[config.mk]
export PLATFORM = ihp-sg13g2
export DESIGN_NAME = z80_bus_master
export DESIGN_NICKNAME = d
export VERILOG_FILES = /design/src/rtl/fap80_bus_pkg.sv /design/src/rtl/z80_tstate_timer.sv /design/src/rtl/z80_bus_master.sv
export SDC_FILE = /design/constraint.sdc
export NUM_CORES = 1
export LEC_CHECK = 0
export ABC_AREA = 1
export BUFFER_PORTS_ARGS = -buffer_cell sg13g2_buf_2
export CAP_MARGIN = 20
export CORE_ASPECT_RATIO = 1.75
export CORE_MARGIN = 22
export CORE_UTILIZATION = 53
export DETAILED_ROUTE_END_ITERATION = 16
export PLACE_DENSITY = 0.85
export SLEW_MARGIN = 0
export SYNTH_ARGS = -nofsm -noshare
export SYNTH_HDL_FRONTEND = slang
export SYNTH_SLANG_ARGS = --single-unit
[constraint.sdc]
create_clock -name clk -period 1.3 [get_ports clk]
set_input_delay 0.26 -clock clk [delete_from_list [all_inputs] [get_ports clk]]
set_output_delay 0.26 -clock clk [all_outputs]
set_load 0.005 [all_outputs]
[src/rtl/fap80_bus_pkg.sv]
// Shared types and constants for the FAP80 Z80-style memory bus.
package fap80_bus_pkg;

    localparam int unsigned ADDR_W = 16;
    localparam int unsigned DATA_W = 8;

    // Z80 control strobes are active-low; this is their released level.
    localparam logic STROBE_IDLE = 1'b1;

    typedef enum logic [2:0] {
        IDLE,
        T1,
        T2,
        TW,
        T3
    } bus_state_e;

    typedef struct packed {
        logic              write;
        logic [ADDR_W-1:0] addr;
        logic [DATA_W-1:0] wdata;
    } bus_req_t;

endpackage

[src/rtl/z80_tstate_timer.sv]
// Divides clk into Z80 T-states and flags the start, midpoint and last clk of each.
module z80_tstate_timer #(
    parameter int unsigned T_DIV = 12
) (
    input  logic clk,
    input  logic rst,
    input  logic restart,
    output logic t_start,
    output logic t_half,
    output logic t_end
);

    localparam int unsigned PH_W = (T_DIV > 1) ? $clog2(T_DIV) : 1;
    localparam logic [PH_W-1:0] PH_HALF = PH_W'(T_DIV / 2);
    localparam logic [PH_W-1:0] PH_END  = PH_W'(T_DIV - 1);

    logic [PH_W-1:0] phase;
    logic [PH_W-1:0] phase_next;

    // Restart pins the counter at phase 0 so the first T-state begins cleanly.
    always_comb begin
        phase_next = phase + PH_W'(1);
        if (restart || (phase == PH_END)) begin
            phase_next = '0;
        end
    end

    // Strobes are decoded from the next phase so they line up with the phase register.
    always_ff @(posedge clk) begin
        if (rst) begin
            phase   <= '0;
            t_start <= 1'b1;
            t_half  <= 1'b0;
            t_end   <= 1'b0;
        end else begin
            phase   <= phase_next;
            t_start <= (phase_next == '0);
            t_half  <= (phase_next == PH_HALF);
            t_end   <= (phase_next == PH_END);
        end
    end

endmodule

[src/rtl/z80_bus_master.sv]
// Single-beat request/response initiator that runs Z80-timed memory read/write
// cycles (T1, T2, optional TW, T3) on the FAP80 backplane.
module z80_bus_master
    import fap80_bus_pkg::*;
#(
    parameter int unsigned T_DIV        = 12,
    parameter int unsigned MIN_WAIT     = 0,
    parameter int unsigned WAIT_TIMEOUT = 255
) (
    input  logic              clk,
    input  logic              rst,
    input  logic              req_valid,
    output logic              req_ready,
    input  logic              req_write,
    input  logic [ADDR_W-1:0] req_addr,
    input  logic [DATA_W-1:0] req_wdata,
    output logic              rsp_valid,
    output logic [DATA_W-1:0] rsp_rdata,
    output logic              rsp_err,
    output logic [ADDR_W-1:0] cpu_addr,
    output logic [DATA_W-1:0] cpu_data_out,
    output logic              cpu_data_oe,
    input  logic [DATA_W-1:0] cpu_data_in,
    output logic              cpu_mreq,
    output logic              cpu_rd,
    output logic              cpu_wr,
    input  logic              cpu_wait_n
);

    localparam int unsigned WCNT_W = 8;
    localparam logic [WCNT_W-1:0] WCNT_MAX = '1;

    bus_state_e        state;
    bus_state_e        state_next;
    bus_req_t          req_in;
    logic              accept;
    logic              t_start;
    logic              t_half;
    logic              t_end;
    logic              wait_meta;
    logic              wait_s;
    logic              write_q;
    logic              need_wait;
    logic              wait_ready;
    logic              abort;
    logic [WCNT_W-1:0] wait_cnt;
    logic [WCNT_W-1:0] wait_cnt_inc;
    logic              leave_tw;
    logic              hit_timeout;

    logic              req_ready_d;
    logic              rsp_valid_d;
    logic              rsp_err_d;
    logic [DATA_W-1:0] rsp_rdata_d;
    logic [ADDR_W-1:0] cpu_addr_d;
    logic [DATA_W-1:0] cpu_data_out_d;
    logic              cpu_data_oe_d;
    logic              cpu_mreq_d;
    logic              cpu_rd_d;
    logic              cpu_wr_d;

    assign req_in = '{write: req_write, addr: req_addr, wdata: req_wdata};
    assign accept = req_valid && req_ready;

    z80_tstate_timer #(
        .T_DIV (T_DIV)
    ) u_timer (
        .clk     (clk),
        .rst     (rst),
        .restart (state == IDLE),
        .t_start (t_start),
        .t_half  (t_half),
        .t_end   (t_end)
    );

    // WAIT is asynchronous to clk; two flops before anything looks at it.
    always_ff @(posedge clk) begin
        if (rst) begin
            wait_meta <= 1'b1;
            wait_s    <= 1'b1;
        end else begin
            wait_meta <= cpu_wait_n;
            wait_s    <= wait_meta;
        end
    end

    assign wait_cnt_inc = (wait_cnt == WCNT_MAX) ? wait_cnt : wait_cnt + WCNT_W'(1);
    assign leave_tw     = wait_ready && (32'(wait_cnt_inc) >= MIN_WAIT);
    assign hit_timeout  = 32'(wait_cnt_inc) >= WAIT_TIMEOUT;

    always_ff @(posedge clk) begin
        if (rst) begin
            state <= IDLE;
        end else begin
            state <= state_next;
        end
    end

    always_comb begin
        state_next = state;
        unique case (state)
            IDLE: if (accept) state_next = T1;
            T1:   if (t_end)  state_next = T2;
            T2:   if (t_end)  state_next = need_wait ? TW : T3;
            TW:   if (t_end && (leave_tw || hit_timeout)) state_next = T3;
            T3:   if (t_end)  state_next = IDLE;
            default:          state_next = IDLE;
        endcase
    end

    // Next values for every registered output; strobes hold unless a phase moves them.
    always_comb begin
        req_ready_d    = (state_next == IDLE);
        rsp_valid_d    = 1'b0;
        rsp_err_d      = 1'b0;
        rsp_rdata_d    = rsp_rdata;
        cpu_addr_d     = cpu_addr;
        cpu_data_out_d = cpu_data_out;
        cpu_data_oe_d  = cpu_data_oe;
        cpu_mreq_d     = cpu_mreq;
        cpu_rd_d       = cpu_rd;
        cpu_wr_d       = cpu_wr;
        unique case (state)
            IDLE: begin
                if (accept) begin
                    cpu_addr_d = req_in.addr;
                    if (req_in.write) begin
                        cpu_data_out_d = req_in.wdata;
                    end
                end
            end
            T1: begin
                if (t_half) begin
                    cpu_mreq_d = ~STROBE_IDLE;
                    if (write_q) begin
                        cpu_data_oe_d = 1'b1;
                    end else begin
                        cpu_rd_d = ~STROBE_IDLE;
                    end
                end
            end
            T2: begin
                if (t_half && write_q) begin
                    cpu_wr_d = ~STROBE_IDLE;
                end
            end
            T3: begin
                if (t_half) begin
                    cpu_mreq_d = STROBE_IDLE;
                    cpu_rd_d   = STROBE_IDLE;
                    cpu_wr_d   = STROBE_IDLE;
                    if (!write_q && !abort) begin
                        rsp_rdata_d = cpu_data_in;
                    end
                end
                if (t_end) begin
                    rsp_valid_d   = 1'b1;
                    rsp_err_d     = abort;
                    cpu_data_oe_d = 1'b0;
                end
            end
            default: ;
        endcase
    end

    always_ff @(posedge clk) begin
        if (rst) begin
            req_ready    <= 1'b0;
            rsp_valid    <= 1'b0;
            rsp_err      <= 1'b0;
            rsp_rdata    <= '0;
            cpu_addr     <= '0;
            cpu_data_out <= '0;
            cpu_data_oe  <= 1'b0;
            cpu_mreq     <= STROBE_IDLE;
            cpu_rd       <= STROBE_IDLE;
            cpu_wr       <= STROBE_IDLE;
        end else begin
            req_ready    <= req_ready_d;
            rsp_valid    <= rsp_valid_d;
            rsp_err      <= rsp_err_d;
            rsp_rdata    <= rsp_rdata_d;
            cpu_addr     <= cpu_addr_d;
            cpu_data_out <= cpu_data_out_d;
            cpu_data_oe  <= cpu_data_oe_d;
            cpu_mreq     <= cpu_mreq_d;
            cpu_rd       <= cpu_rd_d;
            cpu_wr       <= cpu_wr_d;
        end
    end

    // Per-transaction bookkeeping: direction, WAIT sampling, TW count and abort.
    always_ff @(posedge clk) begin
        if (rst) begin
            write_q    <= 1'b0;
            need_wait  <= 1'b0;
            wait_ready <= 1'b0;
            wait_cnt   <= '0;
            abort      <= 1'b0;
        end else begin
            unique case (state)
                IDLE: begin
                    if (accept) begin
                        write_q  <= req_in.write;
                        wait_cnt <= '0;
                        abort    <= 1'b0;
                    end
                end
                T2: begin
                    if (t_half) begin
                        need_wait <= !wait_s || (MIN_WAIT > 0);
                    end
                end
                TW: begin
                    if (t_start) begin
                        wait_ready <= 1'b0;
                    end
                    if (t_half) begin
                        wait_ready <= wait_s;
                    end
                    if (t_end) begin
                        wait_cnt <= wait_cnt_inc;
                        if (!leave_tw && hit_timeout) begin
                            abort <= 1'b1;
                        end
                    end
                end
                default: ;
            endcase
        end
    end

endmodule

== After elaboration in Yosys (flattened, before gate mapping) ==
Cells that the tools add are included.
W data, S select, Z words.
Cells by class
  bitwise logic cells: 2
  add/sub/neg operators: 2
  reductions and logical operators: 31
  $mul: 0
  equality and inequality tests: 17
  shift operators: 0
  muxes and demuxes: 31
  $lt $le $gt $ge: 1
  divide/modulo/power cells: 0
Operators by type and width (count)
  $mux W8: 3
  $mux W3: 6
  $pmux W8 S2: 1
  $pmux W3 S5: 1
  $reduce_and A3 Y1: 5
  $mux W1: 14
  $reduce_and A4 Y1: 3
  $ne A2 B2 Y1 const B: 5
  $pmux W1 S2: 5
  $add A8 B1 Y8 const B: 1
  $eq A4 B4 Y1 const B: 2
  $eq A8 B8 Y1 const B: 1
  $ge A8 B8 Y1 const B: 1
  $ne A2 B1 Y1 const B: 4
  $reduce_bool A2 Y1: 4
  $eq A3 B2 Y1 const B: 2
  $logic_not A3 Y1: 2
  $reduce_and A2 Y1: 3
  $logic_and A1 B1 Y1: 5
  $add A4 B1 Y4 const B: 1
  $eq A4 B3 Y1 const B: 1
  $logic_not A1 Y1: 4
  $logic_not A4 Y1: 1
  $mux W4: 1
  6 further kinds: 8
Storage, ports and cells
  bits in registers: 63
  latch bits: 0
  ROM bits: 0
  logic and storage cells: 106
  bits in writable memories: 0
  input port bits: 37
  memories: 0
  output and inout port bits: 39

== Depth between registers and ports, before layout ==
Gate-level depths: netlist (run 1).
  depth in word-level cells: 8
  gate-level depth with buffers: 12
  depth with buffers taken out: 12

== Hierarchy ==
Synthesis (run 1) repeated with hierarchy kept, for this count alone.
Second synthesis, totals
  cell total of the unflattened synthesis: 330
  area, all modules: 5276.1 um^2
By module, submodules not included
  z80_bus_master: area each 4686.4 um^2, cells an instance 296, instances 1, seq. area each 2743.4 um^2
  z80_tstate_timer: area each 589.7 um^2, cells an instance 34, instances 1, seq. area each 342.9 um^2

== Worst setup path after synthesis (run 1) ==
Ideal clock, no wire load.
  kind: register -> register
  start point: reg wait_cnt[0]
  end point: reg req_ready
  setup time: 119 ps
  arrival: 1038 ps
  data required time: 1181 ps
  buffers on the path: 1
  slack: 143 ps
  stages on the path, launching flop included: 12
  period minus slack after synthesis: 1157 ps
  cells stage by stage: dfrbpq_1 > nand3_1 > nor3_1 > nand4_1 > buf_4 > a21oi_1 > nand3_1 > nand2_2 > nand2_2 > nand2_2 > nand2_2 > nor2_2
On the way
  word-level cells in the longest chain between the ends: 8
  elaborated cells between the ends (all ways): 9
  classes of those cells: 1 x add/sub; 1 x order compare; 1 x eq/ne; 3 x mux; 3 x reduce/logical
RTL lines
  start, declared: RTL line z80_bus_master.sv:46  | logic [WCNT_W-1:0] wait_cnt;
  start signal, assigned: RTL line z80_bus_master.sv:222  | wait_cnt <= wait_cnt_inc;
  $add A8 B1 Y8 / $eq A8 B8 Y1 (equally long branches): RTL line z80_bus_master.sv:87  | assign wait_cnt_inc = (wait_cnt == WCNT_MAX) ? wait_cnt : wait_cnt + WCNT_W'(1);
  $mux W8 (*): RTL line z80_bus_master.sv:87
  $ge A8 B8 Y1 (*): RTL line z80_bus_master.sv:89  | assign hit_timeout = 32'(wait_cnt_inc) >= WAIT_TIMEOUT;
  $logic_or A1 B1 Y1 (*): RTL line z80_bus_master.sv:105  | TW: if (t_end && (leave_tw || hit_timeout)) state_next = T3;
  $logic_and A1 B1 Y1 (*): RTL line z80_bus_master.sv:105
  $mux W3 (*): RTL line z80_bus_master.sv:105
  $pmux W3 S5 (*): RTL line z80_bus_master.sv:101  | unique case (state)
  $logic_not A3 Y1 (*): RTL line z80_bus_master.sv:113  | req_ready_d = (state_next == IDLE);
  end signal, assigned: RTL line z80_bus_master.sv:179  | req_ready <= req_ready_d;
  end, declared: RTL line z80_bus_master.sv:13  | output logic req_ready,
Every way passes the cells marked *; elsewhere a longest branch is shown, timed or not.
A chain may end at the register's enable or synchronous reset.

== Worst setup path after layout (run 1) ==
  start point: reg wait_cnt[1]
  end point: reg req_ready
The elaborated chain is that of the path after synthesis.

==> flow_summary.ini, run 1 <==
[sta]
finClkSkew_ns = 0.00444
period_needed_ns = 1.33
hold_viol_final = 0
maxSlewViolCount = 0
max_freq_mhz = 752
max_slew_margin_pct = 88.0
worst_slack_ns = -0.0299
setup_tns_ns = -0.0346
grt_setup_unrepaired = true
final.period_utilization_pct = 102
setup_viol = 2
max_slew.worst_pin.slew_ns = 0.301
whs_ns = 0.0931
drv_fanout = 1

[layout]
synthToLayoutAreaGrowth_pct = 33.8
multiInputGateArea_um2 = 1680
seqCellArea_um2 = 3090
antenna_cells = 0
fill_cells = 472
fin_cells = 499
drive_gt1_share_pct = 22.8
nNetsFinal = 537

[worst_setup_path]
criticalPathCategory = reg -> reg
worst_path_max_delay_cell = dfrbpq_2
crit_required_ns = 1.51
cp-start-kind = flip-flop
critPathCaptureType = flip-flop
worstPathMaxFanout = 4
cp_cell_sequence = nand3_1 > nor3_2 > nand4_1 > buf_2 > a21oi_2 > nand3_1 > nand2_2 > nand2_2 > nand2_2 > nand2_2 > nor2_2
slowest_delay_ns = 0.19
cp.arrival_ns = 1.54
path_common_cell = nand2_2

[placement]
post-place-cells = 472
finalWeightedCongestion = 0.533
hpwl_mm = 7.95
portBuffers = 75

[floorplan]
io_pins = 76
core_um2 = 9560
start_util_pct = 54.2
die_h_um = 175
taps = 0
die_w_um = 119
rows = 34
die-area_um2 = 20800

[clock_tree]
clk_path_buf_depth = 2
cts.sinks = 63
tritoncts = built
clock_latency_ns = 0.33
cts_max_level = 4
cts.root.buffer_cell = buf_4
cts-buffers-inserted = 17
path_clk_slew_ns = 0.03

[run_status]
outcome = complete, but fails checks
violations = fanout limit, setup timing

[drt]
vias = 2544
drt-initial-drc-count = 105
routed_wl_mm = 10.3
drc_errors = 0
antenna_left = 0
via_per_inst = 5.10
first_pass_iters = 4
wl_per_cell_um = 20.6

[pwr]
p_leak_nw = 201
peakVddDrop_mv = 6.53
power.density_nw_per_um2 = 635

[logic_synthesis]
yosysWarnings = 1
yosysSeqAreaShare_pct = 59.6
synth_area_per_cell_um2 = 16.2
synth.cell_area_um2 = 5180
synthSimpleGateAreaFrac_pct = 12.8
synth_xor_area_share_pct = 0.841
synth_comb_area_leader = compound AO/OA/AOI/OAI gates
synth_mux_area_share_pct = 0
synth.distinct_cells = 24
synthCells = 320
synth_compound_area_share_pct = 18.3
ys_ff_latch = 63

[hold_path]
hp-class = in -> reg

[global_route]
grt-ovfl-total = 0
grt_pass1_vias = 2422
grt_pass1_wl_mm = 15.2
antenna_found_initial = 0
grtUsageTotal_pct = 6.89
grt_max_degree = 17

[run]
drv_cap = 0
-- registers in the layout, indices dropped and copies added, names as in the netlist, 3 cells and up --
register / cells
cpu_addr: 16
u_timer.phase: 4
wait_cnt: 8
cpu_data_out: 8
rsp_rdata: 8
state: 3
-- routing by layer --
| metal | global-route usage [%] | routed length, µm | share of wire [%] |
|---|---|---|---|
| Metal2 | 19.9 | 6420 | 62 |
| Metal3 | 8.86 | 3550 | 35 |
| Metal4 | 0.136 | 297 | 2.9 |
| Metal5 | 0 | 0 | 0 |
-- power breakdown --
| group | switching [mW] | internal [mW] |
|---|---|---|
| combinational | 0.135 | 0.104 |
| sequential | 0.0246 | 2.69 |
| clock | 0.521 | 0.927 |
-- per-stage QoR --
step           worst slack [ns]  total power [mW]  util [%]  instance area, µm²
6_report                -0.0299              4.40      72.5                6930
5_1_grt                  -0.105              4.52      72.5                6930
4_1_cts                 0.00155              4.42      71.6                6850
3_5_place_dp            -0.0813              2.97      67.2                6430
3_3_place_gp           -0.00377              2.96      67.2                6430
2_1_floorplan             0.143              2.84         -                5630
-- worst max-delay path, delay by kind of cell (launching register included) --
family | cells | cell delay, ns
and+or+nand+nor | 9 | 0.83
DFF | 1 | 0.19
buffers and inverters | 1 | 0.12
AOI/OAI and AO/OA | 1 | 0.06
-- synth_stat cells --
master	n	area [µm²]
dfrbpq_1	63	3090
inv_1	60	327
a21oi_1	50	454
o21ai_1	44	399
nand2_1	23	167
nor2_1	18	131
nor3_1	14	127
buf_1	9	65.3
nand2_2	6	65.3
nand3_1	5	45.4
a21o_1	4	50.8
a22oi_1	4	43.4
buf_2	3	27.2
and2_1	2	18.1
nand2b_1	2	18.1
nand3b_1	2	25.4
nor2_2	2	21.8
nor2b_1	2	18.1
xnor2_1	2	29.0
and4_1	1	14.5
buf_4	1	14.5
nand4_1	1	10.9
tiehi	1	7.26
xor2_1	1	14.5
-- cell usage in the layout (no fill, tap or decap), types with 4 or more instances in the layout --
cell / synthesis / final
buf_2: 3 / 80
nor3_1: 14 / 12
nand3_1: 5 / 5
buf_1: 9 / 30
nand2_2: 6 / 6
tiehi: 1 / 63
o21ai_1: 44 / 44
dfrbpq_1: 63 / 61
nor2_1: 18 / 16
a21o_1: 4 / 4
buf_8: 0 / 17
a22oi_1: 4 / 4
nand2_1: 23 / 23
a21oi_1: 50 / 49
inv_1: 60 / 61
nor2_2: 2 / 4
-- cell type report --
class                   instances  share of cell area (%)
clock inverters                 1                  0.0785
inverters                      60                    4.71
clock buffers                  17                    5.65
repair buffers                112                    14.2
tie cells                      63                    6.60
flip-flops and latches         63                    44.6
multi-input cells             183                    24.2
-- final timing paths --
kind,startpoint,end,slack [ns],depth (start not counted)
setup / recovery,wait_cnt[1]$_SDFFE_PP0P_,req_ready$_SDFF_PP0_,-0.03,11
hold / removal,req_addr[7],cpu_addr[7]$_SDFFE_PP0P_,0.09,3
setup reg to reg,wait_cnt[1]$_SDFFE_PP0P_,req_ready$_SDFF_PP0_,-0.03,11
hold reg to reg,wait_s$_SDFF_PP1_,need_wait$_SDFFE_PP0P_,0.27,1
-- kinds of logic (layout without fill, tap and decap cells) --
kind of cell	Yosys count	after routing
AOI/OAI and AO/OA	102	102
xor gates and xnor gates	3	3
buffers and inverters	73	190
DFF	63	63
other	1	63
and+or+nand+nor	78	78
-- timing repair --
item,CTS,global route
gates resized for setup,2,5
endpoints found under the hold margin,0,0
pin swaps,2,7
setup endpoints to repair,18,19
setup buffers,1,8
hold buffers,0,0
(Power assumes the default switching activity.)
==> inputs of run 2 (changes only) <==
--- a/config.mk
+++ b/config.mk
@@ -5,7 +5,6 @@
 export SDC_FILE = /design/constraint.sdc
 export NUM_CORES = 1
 export LEC_CHECK = 0
-export ABC_AREA = 1
 export BUFFER_PORTS_ARGS = -buffer_cell sg13g2_buf_2
 export CAP_MARGIN = 20
 export CORE_ASPECT_RATIO = 1.75
@@ -13,6 +12,7 @@
 export CORE_UTILIZATION = 53
 export DETAILED_ROUTE_END_ITERATION = 16
 export PLACE_DENSITY = 0.85
+export RECOVER_POWER = 50
 export SLEW_MARGIN = 0
 export SYNTH_ARGS = -nofsm -noshare
 export SYNTH_HDL_FRONTEND = slang
==> flow_summary.ini, run 2 <==
[worst_setup_path]
cp-start-kind = flip-flop
crit_required_ns = 1.50
criticalPathCategory = reg -> reg
critPathCaptureType = flip-flop
cp.arrival_ns = 1.38
worstPathMaxFanout = 8

[logic_synthesis]
synth_ff_type = dfrbpq_1
yosysWarnings = 1
synthTopCellsByCount = dfrbpq_1 (63), nand2_1 (49), a21oi_1 (41)
synth_largest_area_cell = dfrbpq_1
yosysTopAreaCellShare_pct = 58.9
synth_area_per_cell_um2 = 18.1
netlist_top_cells_area = dfrbpq_1 (59%), a21oi_1 (7.1%), nand2_1 (6.8%), mux2_1 (3.8%), nand3_1 (2.4%)
synth.cell_area_um2 = 5240
ys_ff_latch = 63
synth.distinct_cells = 31
synthCells = 289
yosysSeqAreaShare_pct = 58.9
yosysMostFrequentCell = dfrbpq_1

[layout]
largest-register = cpu_addr
seqCellArea_um2 = 3090
fill_cells = 482
drive_gt1_share_pct = 13.0
largest_reg_flops = 16
antenna_cells = 0
nNetsFinal = 491
synthToLayoutAreaGrowth_pct = 27.4
final_cell_mix = dfrbpq_1 (63), tiehi (63), buf_1 (59), nand2_1 (49), a21oi_1 (41)
multiInputGateArea_um2 = 1870

[sta]
worst_slack_ns = 0.117
max_freq_mhz = 846
maxSlewViolCount = 0
setup_tns_ns = 0
setup_viol = 0
drv_fanout = 1
grt_setup_unrepaired = false
finClkSkew_ns = 0.00430
hold_viol_final = 0
max_slew.worst_pin.slew_ns = 0.309
final.period_utilization_pct = 91.0
max_slew_margin_pct = 87.7
period_needed_ns = 1.18

[drt]
drt-initial-drc-count = 107
wl_metal3_mm = 3.78
wl_metal4_um = 356
via_per_inst = 5.27
wl_per_cell_um = 21.6
first_pass_iters = 4
routed_wl_mm = 9.77
drc_errors = 0
antenna_left = 0
wl_metal2_mm = 5.64
vias = 2389

[clock_tree]
cts_max_level = 4
tritoncts = built
path_clk_slew_ns = 0.03
cts_resized = 0
cts.sinks = 63
clk_path_buf_depth = 2
cts-buffers-inserted = 17
clock_latency_ns = 0.33
cts.root.buffer_cell = buf_4

[floorplan]
die_h_um = 175
die_w_um = 119
taps = 0
io_pins = 76
rows = 34
die-area_um2 = 20900
core_um2 = 9620
start_util_pct = 54.4

[global_route]
grt_max_degree = 17
antenna_found_initial = 0
grt-ovfl-total = 0
grt_pass1_wl_mm = 15.1
grtUsageTotal_pct = 6.81
grt_pass1_vias = 2308

[pwr]
p_comb_share_pct = 4.5
peakVddDrop_mv = 6.21
p_leak_nw = 215
p_clk_share_pct = 33.4
power.share.sequential_pct = 62.2
p_int_mw = 3.66
switching_share_pct = 15.0
p_switching_mw = 0.644
power.density_nw_per_um2 = 646

[run_status]
outcome = complete, but fails checks
violations = fanout limit

[placement]
place_ws_ns = 0.116
finalWeightedCongestion = 0.546
portBuffers = 75
hpwl_mm = 7.80

[run]
drv_cap = 0

[hold_path]
hp-class = in -> reg
run 2: changes by cell type after synthesis, sizes merged, moves of 5 or more:
cell   before  now
inv        60   13
o21ai      44    9
nand2      29   49
nor2b       2   15
mux2        0   11
a21oi      50   41
nand3       5   14
and4        1    6
run 2: final timing paths:
| check | start | to | slack, ns | depth (start not counted) |
|---|---|---|---|---|
| worst max-delay path | state[2]$_SDFF_PP0_ | rsp_rdata[1]$_SDFFE_PP0P_ | 0.12 | 5 |
| worst min-delay path | cpu_wait_n | wait_meta$_SDFF_PP1_ | 0.1 | 2 |
| worst max register to register | state[2]$_SDFF_PP0_ | rsp_rdata[1]$_SDFFE_PP0P_ | 0.12 | 5 |
| worst min register to register | wait_meta$_SDFF_PP1_ | wait_s$_SDFF_PP1_ | 0.28 | 1 |
run 2: cell type report:
class,count,area share (%)
Timing Repair Buffer,98,11.8
Multi-Input combinational cell,198,28.1
Inverter,13,1.06
Sequential cell,63,46.2
Clock inverter,1,0.0816
Clock buffer,17,5.87
Tie cell,63,6.85
run 2: power groups by stage:
stage	Clock, mW	Sequential (mW)	Combinational (mW)
2_1_floorplan	0	2.70	0.112
3_3_place_gp	0	2.70	0.189
3_5_place_dp	0	2.70	0.193
4_1_cts	1.47	2.68	0.195
5_1_grt	1.54	2.68	0.216
6_report	1.44	2.68	0.192
run 2: metrics by stage:
| step | hold slack (ns) | utilization [%] | area [µm²] | cells | power (mW) |
|---|---|---|---|---|---|
| 5_1_grt | 0.0679 | 69.3 | 6670 | 453 | 4.44 |
| 2_1_floorplan | 0.266 | - | 5690 | 351 | 2.81 |
| 3_3_place_gp | 0.275 | 65.9 | 6340 | 433 | 2.89 |
| 4_1_cts | 0.0823 | 70.0 | 6740 | 451 | 4.35 |
| 3_5_place_dp | 0.273 | 65.9 | 6340 | 433 | 2.90 |
| 6_report | 0.0989 | 69.3 | 6670 | 453 | 4.31 |
run 2: critical path, stage by stage, from the launching register on:
cell      delay (ns)
dfrbpq_1        0.23
nor2b_1         0.20
nand4_1         0.14
buf_1           0.20
mux2_1          0.18
nor2b_1         0.10
run 2: cell families (layout without fill, tap and decap cells):
group / count (synthesis) / in the layout / share of synthesized area (%)
buf+inv: 27 / 129 / 4.89
mux: 11 / 11 / 3.81
simple gates: 133 / 133 / 22.6
other cells: 1 / 63 / 0.139
compound gates: 53 / 53 / 9.32
xor+xnor: 1 / 1 / 0.277
flops: 63 / 63 / 58.9
run 2: repair_timing:
action | in CTS | in global routing
hold endpoints to repair | 0 | 0
setup buffers | 0 | 2
endpoints found under the setup margin | 0 | 7
hold buffers | 0 | 0
run 2: metal layers:
metal	global-route usage, %	vias to the layer above	part of all wire (%)
Metal5	0	-	0
Metal4	0	0	3.6
Metal3	9.05	59	39
Metal2	19.5	1031	58
Metal1	-	1299	-
==> inputs of run 3 (changes only) <==
--- a/config.mk
+++ b/config.mk
@@ -5,12 +5,13 @@
 export SDC_FILE = /design/constraint.sdc
 export NUM_CORES = 1
 export LEC_CHECK = 0
-export BUFFER_PORTS_ARGS = -buffer_cell sg13g2_buf_2
+export BUFFER_PORTS_ARGS = -buffer_cell sg13g2_buf_4
 export CAP_MARGIN = 20
 export CORE_ASPECT_RATIO = 1.75
 export CORE_MARGIN = 22
 export CORE_UTILIZATION = 53
 export DETAILED_ROUTE_END_ITERATION = 16
+export HOLD_SLACK_MARGIN = 0.02
 export PLACE_DENSITY = 0.85
 export RECOVER_POWER = 50
 export SLEW_MARGIN = 0
==> flow_summary.ini, run 3 (synthesis gave the netlist of run 2 again) <==
[run_status]
outcome = complete, but fails checks
violations = fanout limit

[worst_setup_path]
cp-start-kind = flip-flop
cp.arrival_ns = 1.37
slowest_delay_ns = 0.23
crit_required_ns = 1.50
worst_path_max_delay_cell = dfrbpq_1
r2r_setup_slack_ns = 0.13
r2r_cells = 5
worstPathMaxFanout = 8
critPathCaptureType = flip-flop
timing.rr.start = state[0]$_SDFF_PP0_
r2r-end = cpu_data_out[1]$_SDFFE_PP0P_
criticalPathCategory = reg -> reg
cp_cell_sequence = nor3_2 > and3_1 > buf_1 > nand3_1 > a21oi_1
path_delay_family = simple AND/OR/NAND/NOR gates
crit_buf_inv = 1

[layout]
fin_cells = 449
largest-register = cpu_addr
multiInputGateArea_um2 = 1880
postLayoutCellArea_um2 = 7110
largest_reg_flops = 16
synthToLayoutAreaGrowth_pct = 35.7
nNetsFinal = 487
drive_gt1_share_pct = 13.1
utilization_pct = 73.8
fill_cells = 448
antenna_cells = 0
final_cell_mix = dfrbpq_1 (63), tiehi (63), nand2_1 (49), a21oi_1 (41), buf_4 (38)
seqCellArea_um2 = 3090

[floorplan]
die_h_um = 175
die_w_um = 119
core_um2 = 9620
start_util_pct = 54.4
die-area_um2 = 20900
taps = 0
io_pins = 76
rows = 34

[hold_path]
min_to = cpu_addr[14]$_SDFFE_PP0P_
hp-class = in -> reg
min_from = req_addr[14]
holdPathStages = 3

[drt]
wl_metal3_mm = 3.93
wl_per_cell_um = 23.0
drt-initial-drc-count = 88
routed_wl_mm = 10.3
vias = 2424
wl_metal2_mm = 6.19
drc_errors = 0
first_pass_iters = 4
via_per_inst = 5.40
antenna_left = 0
wl_metal4_um = 215

[placement]
place_ws_ns = 0.129
finalWeightedCongestion = 0.554
portBuffers = 75
dpl_cell_area_um2 = 6730
hpwl_mm = 8.30
post-place-cells = 431

[sta]
max_slew.worst_pin.slew_ns = 0.290
hold_viol_final = 0
setup_tns_ns = 0
whs_ns = 0.102
worst_slack_ns = 0.126
maxSlewViolCount = 0
finClkSkew_ns = 0.00658
max_freq_mhz = 851
max_slew_margin_pct = 88.4
grt_setup_unrepaired = false
final.period_utilization_pct = 90.3
drv_fanout = 1
setup_viol = 0
period_needed_ns = 1.17

[global_route]
grt_pass1_vias = 2328
grt-ovfl-total = 0
grt_pass1_wl_mm = 15.6
antenna_found_initial = 0
grt_max_degree = 17
grtUsageTotal_pct = 7.01

[pwr]
power.density_nw_per_um2 = 612
p_leak_nw = 196
peakVddDrop_mv = 7.73
power_mw = 4.35

[clock_tree]
post-cts-setup-buffer-count = 0
tritoncts = built
path_clk_slew_ns = 0.03
clock_latency_ns = 0.33
cts.root.buffer_cell = buf_4
cts_hold_buffers = 0
cts_resized = 0
cts-buffers-inserted = 17
cts_max_level = 4
clk_path_buf_depth = 2
cts.sinks = 63

[run]
drv_cap = 0
[run 3: cell types whose count changed in the layout (fill, tap and decap cells not counted), sizes merged]
cell | previous run | this run
buf | 115 | 75
dlygate4sd2 | 0 | 36
[run 3: worst reg2reg max path, stage by stage, from the launching register on]
cell and delay (ns):
dfrbpq_1 0.23, nor3_2 0.20, and3_1 0.22, buf_1 0.18, nand3_1 0.14, a21oi_1 0.08
[run 3: per-layer routing]
layer,up-vias,share of wire [%],GRT usage (%)
Metal5,-,0,0
Metal1,1296,-,-
Metal3,44,38,9.28
Metal4,0,2.1,0
Metal2,1084,60,20.1
[run 3: worst max-delay path by stage]
stage / startpoint / depth (start not counted) / to / slack, ns
final: state[0]$_SDFF_PP0_ / 5 / cpu_data_out[1]$_SDFFE_PP0P_ / 0.13
after global routing: state[0]$_SDFF_PP0_ / 4 / wait_cnt[1]$_SDFFE_PP0P_ / 0.03
after CTS: state[1]$_SDFF_PP0_ / 5 / cpu_addr[15]$_SDFFE_PP0P_ / 0.14
after detailed placement: state[1]$_SDFF_PP0_ / 5 / cpu_data_out[1]$_SDFFE_PP0P_ / 0.13
after global placement: state[1]$_SDFF_PP0_ / 5 / cpu_data_out[2]$_SDFFE_PP0P_ / 0.20
after floorplan: state[1]$_SDFF_PP0_ / 5 / wait_cnt[2]$_SDFFE_PP0P_ / 0.35
[run 3: cell type report]
type / count / share of cell area, %
clock buffers: 17 / 5.52
clock inverters: 1 / 0.0766
inverters: 13 / 0.996
multi-input cells: 198 / 26.5
flip-flops and latches: 63 / 43.4
tie cells: 63 / 6.44
repair buffers: 94 / 17.1
[run 3: report_power, final]
group	total [mW]	internal, mW	switching (mW)
registers	2.68	2.66	0.0179
logic	0.228	0.111	0.117
clock network	1.44	0.926	0.513
total	4.35	3.70	0.648
